### config.mk
export PLATFORM = ihp-sg13g2
export DESIGN_NAME = ihc_flat
export DESIGN_NICKNAME = d
export VERILOG_FILES = /design/src/rtl/ihc_pkg.sv /design/src/rtl/ihc_if.sv /design/src/rtl/ihc_encode.sv /design/src/rtl/ihc.sv /design/src/flat_wrapper.sv
export SDC_FILE = /design/constraint.sdc
export NUM_CORES = 1
export LEC_CHECK = 0
export BUFFER_PORTS_ARGS = -buffer_cell sg13g2_buf_2
export CAP_MARGIN = 10
export CORE_UTILIZATION = 51
export DETAILED_ROUTE_END_ITERATION = 10
export GPL_TIMING_DRIVEN = 0
export PLACE_DENSITY = 0.92
export SETUP_SLACK_MARGIN = 0.3
export SYNTH_ARGS = -nofsm -noshare
export SYNTH_HDL_FRONTEND = slang
export SYNTH_SLANG_ARGS = --single-unit
### constraint.sdc
create_clock -name clk -period 1.55 [get_ports clk]
set_input_delay 0.31 -clock clk [delete_from_list [all_inputs] [get_ports clk]]
set_output_delay 0.31 -clock clk [all_outputs]
set_load 0.05 [all_outputs]
### src/rtl/ihc_pkg.sv
// ihc_pkg: shared widths and the data-index to Hamming-position map for the SEC-DED encoder and decoder.
package ihc_pkg;
  localparam int DATA_W = 32;
  localparam int PAR_W  = 6;
  localparam int CODE_W = 39;
  function automatic logic [PAR_W-1:0] data_pos(input int idx);
    logic [PAR_W-1:0] r;
    int n;
    r = '0;
    n = 0;
    for (int p = 1; p < CODE_W; p++)
      if ((p & (p - 1)) != 0) begin
        if (n == idx) r = PAR_W'(p);
        n++;
      end
    return r;
  endfunction
endpackage

### src/rtl/ihc_if.sv
// ihc_if: encoder data-in / codeword-out bundle.
interface ihc_if;
  import ihc_pkg::*;
  logic              in_valid;
  logic [DATA_W-1:0] data_in;
  logic              out_valid;
  logic [CODE_W-1:0] data_out;
  modport master (output in_valid, data_in, input out_valid, data_out);
  modport slave  (input in_valid, data_in, output out_valid, data_out);
endinterface

### src/rtl/ihc_encode.sv
// ihc_encode: combinational extended-Hamming encoder, data bits scattered to non-power-of-two positions.
module ihc_encode #(
  parameter int DATA_W = ihc_pkg::DATA_W,
  parameter int CODE_W = ihc_pkg::CODE_W
) (
  input  logic [DATA_W-1:0] data_i,
  output logic [CODE_W-1:0] code_o
);
  import ihc_pkg::*;
  logic [CODE_W-1:0] raw;
  logic [PAR_W-1:0]  syn;
  logic [PAR_W-1:0]  s;
  // Parity bits equal the XOR of the positions of all set data bits.
  always_comb begin
    raw = '0;
    for (int i = 0; i < DATA_W; i++) raw[data_pos(i)] = data_i[i];
    syn = '0;
    for (int p = 1; p < CODE_W; p++) syn = syn ^ ({PAR_W{raw[PAR_W'(p)]}} & PAR_W'(p));
    code_o = raw;
    s = syn;
    for (int j = 0; j < PAR_W; j++) begin
      code_o[PAR_W'(1 << j)] = s[0];
      s = s >> 1;
    end
    code_o[0] = ^code_o[CODE_W-1:1];
  end
endmodule

### src/rtl/ihc.sv
// ihc: registered SEC-DED encoder, one-cycle latency, no backpressure.
module ihc #(
  parameter int DATA_W = ihc_pkg::DATA_W,
  parameter int CODE_W = ihc_pkg::CODE_W
) (
  input  logic clk,
  input  logic rst_n,
  ihc_if.slave bus
);
  import ihc_pkg::*;
  logic [CODE_W-1:0] code, data_q, data_d;
  logic              valid_q, valid_d;
  ihc_encode #(.DATA_W(DATA_W), .CODE_W(CODE_W)) u_enc (
    .data_i(bus.data_in),
    .code_o(code)
  );
  assign data_d  = bus.in_valid ? code : data_q;
  assign valid_d = bus.in_valid;
  always_ff @(posedge clk or negedge rst_n)
    if (!rst_n) begin
      data_q  <= '0;
      valid_q <= 1'b0;
    end else begin
      data_q  <= data_d;
      valid_q <= valid_d;
    end
  assign bus.data_out  = data_q;
  assign bus.out_valid = valid_q;
endmodule

### src/flat_wrapper.sv
// flat-port wrapper written by rule: the top's interface ports become plain ports
module ihc_flat import ihc_pkg::*;
#(
  parameter int DATA_W = ihc_pkg::DATA_W,
  parameter int CODE_W = ihc_pkg::CODE_W
)
  (clk, rst_n, bus_in_valid, bus_data_in, bus_out_valid, bus_data_out);
  ihc_if bus_i ();
  input  logic clk;
  input  logic rst_n;
  input wire logic [$bits(bus_i.in_valid)-1:0] bus_in_valid;
  input wire logic [$bits(bus_i.data_in)-1:0] bus_data_in;
  output wire logic [$bits(bus_i.out_valid)-1:0] bus_out_valid;
  output wire logic [$bits(bus_i.data_out)-1:0] bus_data_out;
  assign bus_i.in_valid = bus_in_valid;
  assign bus_i.data_in = bus_data_in;
  assign bus_out_valid = bus_i.out_valid;
  assign bus_data_out = bus_i.data_out;
  ihc #(.DATA_W(DATA_W), .CODE_W(CODE_W)) u_core (.clk(clk), .rst_n(rst_n), .bus(bus_i));
endmodule
# Word-level counts from Yosys, hierarchy flattened
# Cells that the tools add are included.
[classes]
n_bitwise = 25
[op_table]
columns = ["cell", "n"]
rows = [
  ["XOR 5 bit", 14],
  ["XOR 4 bit", 6],
  ["XOR 3 bit", 2],
  ["XOR 4 x 5 -> 5 bit", 1],
  ["XOR 3 x 4 -> 4 bit", 1],
  ["XOR 2 x 3 -> 3 bit", 1],
]
[totals]
ff_bits = 35
output_inout_bits = 40
wordCells = 27

# Depth between registers and ports, before layout
[depth]
word_depth = 25
mapped_depth = 5
ltp_nobuf = 5

# Modules after synthesis
# From an unflattened synthesis, not the netlist that was laid out.
[unflattened]
hier_cells = 142
area_unflattened_um2 = 3402.0
[by_module_without_submodules]
columns = ["module", "instances", "cells_each", "area_per_inst_um2", "seq_area_each_um2"]
rows = [
  ["ihc", 1, 83, 2821.4, 1959.6],
  ["ihc_encode", 1, 59, 580.6, 0.0],
]

# Least setup slack after synthesis
# No wires, ideal clock.
[synth_path]
path_type = "input port to flip-flop"
from = "input bus_data_in[20]"
to = "register u_core.data_q[16] (netlist: u_core.bus.data_out[16])"
setup_ns = 0.123
arrival_ns = 0.854
required_ns = 1.427
setup_slack_ns = 0.573
path_stages = 5
n_path_buf = 0
cell_sequence = "xnor2_1 > xnor2_1 > xnor2_1 > xnor2_1 > mux2_1"
[synth_between]
elab_chain_cells = 6
[synth_rtl]
columns = ["element", "line_no", "source"]
rows = [
  ["from (decl)", "flat_wrapper.sv:12", "input wire logic [$bits(bus_i.data_in)-1:0] bus_data_in;"],
  ["XOR 5 bit (6 in a row)", "ihc_encode.sv:18", "for (int p = 1; p < CODE_W; p++) syn = syn ^ ({PAR_W{raw[PAR_W'(p)]}} & PAR_W'(p));"],
  ["to (signal assigned)", "ihc.sv:24", "data_q <= data_d;"],
  ["to (decl)", "ihc.sv:11", "logic [CODE_W-1:0] code, data_q, data_d;"],
]
# Every way passes these cells.
# A chain may end at the register's enable or synchronous reset.

# Worst setup path in the final report
[layout_path]
from = "input bus_in_valid"
to = "register u_core.data_q[27] (netlist: u_core.bus.data_out[27])"
[layout_lines]
columns = ["element", "line_no", "source"]
rows = [
  ["from (decl)", "flat_wrapper.sv:11", "input wire logic [$bits(bus_i.in_valid)-1:0] bus_in_valid;"],
]
# No word-level cell between the ends.

==> run_results.csv <==
group,metric,value,unit
power_and_ir_drop,p_leak,0.113,uW
timing,min_period_over_period,0.655,
clocking,cts_setup_buffers,0,
timing,setup_viol,0,
timing,fmax,986,MHz
drt,drcViolationCount,0,
critical_path,worstRegToRegCells,1,
drt,vias_per_cell,5.29,
drt,dr_total_vias,1031,
grt,grt_overflow,0,
floorplanning,ios,75,
timing,period_minus_slack,1010,ps
timing,slew_viol_final,0,
clocking,cts_tree,"built",
clocking,cts-root-buf,"buf_4",
power_and_ir_drop,peakVddDrop,3310,uV
finish,n_fill_cell,210,
power_and_ir_drop,powerDensity,637,nW/um2
flow_run,cap_violations,0,
floorplanning,fp.dieW,108,um
finish,fin_area,3590,um2
finish,n_antenna_cell,0,
finish,nNetsFinal,227,
timing,relSlewSlack,0.908,
timing,totalNegativeSetupSlack,0,ps
critical_path,worstPathArrival,1120,ps
grt,grt_first_pass_wirelength,8.02,mm
synth,yosysUniqueCellTypes,8,
critical_path,startpoint_type,"input pin",
clocking,cts_buffers,9,
grt,grt_pass1_vias,1147,
worst_hold_path,holdPathStages,1,
clocking,h-tree-depth,3,
clocking,clockBufferDepth,2,
clocking,cts-hold-fix-buffers,0,
clocking,postCtsResizedCells,0,
drt,wire_per_inst,27.8,um
synth,synth_warnings,1,
finish,drive_above_1_share,0.421,
synth,syn_avg_cell_area,27.2,um2
synth,ys_ff_latch,35,
grt,antenna_found_initial,0,
synth,seq_area_frac_synth,0.631,
finish,ff_latch_area,1710,um2
floorplanning,nWellTaps,0,
critical_path,cp-end-kind,"register",
timing,finalHoldViolCount,0,
clocking,clkLatencyLatePin,220,ps
timing,tightest_slew,232,ps
timing,fin_skew,0,ps
synth,syn_inst,100,
critical_path,max_stage_delay,230,ps
timing,rsz0062_at_grt,"false",
synth,netlist_area,2720,um2
floorplanning,dieHeight,108,um
floorplanning,dieArea,11700,um2
floorplanning,rows,18,
finish,final_core_util,0.727,
floorplanning,core_area,4930,um2
placed_design,port_buffers,69,
clocking,clk_pin_slew,40,ps
drt,drtPass1Iterations,4,
drt,drt-total-wl,5.43,mm
timing,drv_fanout,0,
floorplanning,initial_core_util,0.551,
critical_path,crit_type,"in -> reg",
placed_design,placed_cell_area,3430,um2
finish,multi_input_area,924,um2
finish,areaGrowthSynthToFinish,32.1,%
clocking,clkSinkCount,35,
placed_design,dp_hpwl,4.54,mm
status,status,"completed",
critical_path,critPathMaxFanout,8,
critical_path,slowest_stage,"mux2_2",
grt,grt_max_degree,9,
worst_hold_path,holdCritPathClass,"in -> reg",
grt,grt_usage,0.0674,
critical_path,crit_chain,"buf_2 > buf_1 > buf_2 > buf_1 > mux2_2",
placed_design,routabilityCongestion,0.489,
critical_path,critPathRequiredTime,1650,ps
drt,dr.first_iter.drc_count,42,
drt,postRouteAntennaNets,0,
==> cells in the mapped netlist <==
cell	n	area share
mux2_2	1	0.0073
mux2_1	33	0.22
xor2_1	4	0.021
tielo	1	0.0027
buf_2	3	0.010
dfrbpq_1	35	0.63
xnor2_1	17	0.091
buf_1	6	0.016
==> path summary, 6_finish.rpt <==
kind	endpoint	start	slack [ps]
worst max register to register	u_core.bus.data_out[27]	u_core.bus.data_out[27]	1130
worst min register to register	u_core.bus.data_out[12]	u_core.bus.data_out[12]	320
worst min-delay path	u_core.bus.out_valid	bus_in_valid	180
min in group asynchronous	u_core.bus.data_out[5]	rst_n	480
max in group asynchronous	u_core.bus.data_out[29]	rst_n	760
worst max-delay path	u_core.bus.data_out[27]	bus_in_valid	540
==> registers in the layout, indices dropped and copies added (netlist names) <==
name and count:
u_core.bus.data_out 34, u_core.bus.out_valid 1
==> cells by family after synthesis <==
logic type | synth area share
XOR/XNOR | 0.112
buffers and inverters | 0.0261
flip-flops | 0.631
multiplexers | 0.228
other | 0.00267
==> power breakdown <==
| part | switching [uW] | total, uW | internal [uW] |
|---|---|---|---|
| sequential | 33.2 | 1360 | 1330 |
| clock | 208 | 430 | 222 |
| combinational | 304 | 493 | 188 |
| total | 546 | 2280 | 1740 |
==> critical path: cells and delay by family <==
family | cells | cell delay, ps
buffers and inverters | 4 | 570
multiplexers | 1 | 230
==> layer usage <==
metal	global-route usage	routed length (um)
Metal5	0	0
Metal4	0	22
Metal3	0.100	2340
Metal2	0.179	3070
==> placed cells by master, fill, tap and decap left out <==
cell type | synthesis | layout
buf_1 | 6 | 14
buf_2 | 3 | 72
buf_4 | 0 | 9
dfrbpq_1 | 35 | 35
inv_1 | 0 | 5
mux2_1 | 33 | 33
mux2_2 | 1 | 1
tielo | 1 | 5
xnor2_1 | 17 | 17
xor2_1 | 4 | 4
==> through the flow <==
stage,worst slack (ps),hold slack [ps],total power [uW],cells
3_5_place_dp,298,309,1870,181
6_report,536,181,2280,195
5_1_grt,494,162,2360,195
4_1_cts,536,175,2300,195
2_1_floorplan,573,342,1700,104
3_3_place_gp,440,308,1850,173
==> area by class of cell <==
cell class	instances	area share
clock buffer	9	0.0364
sequential	35	0.478
buffer	9	0.0197
tie	5	0.0101
timing repair buffer	77	0.191
clock inverter	5	0.00759
multi-input combinational	55	0.257
Note: power is estimated with default switching activity, not from simulation.
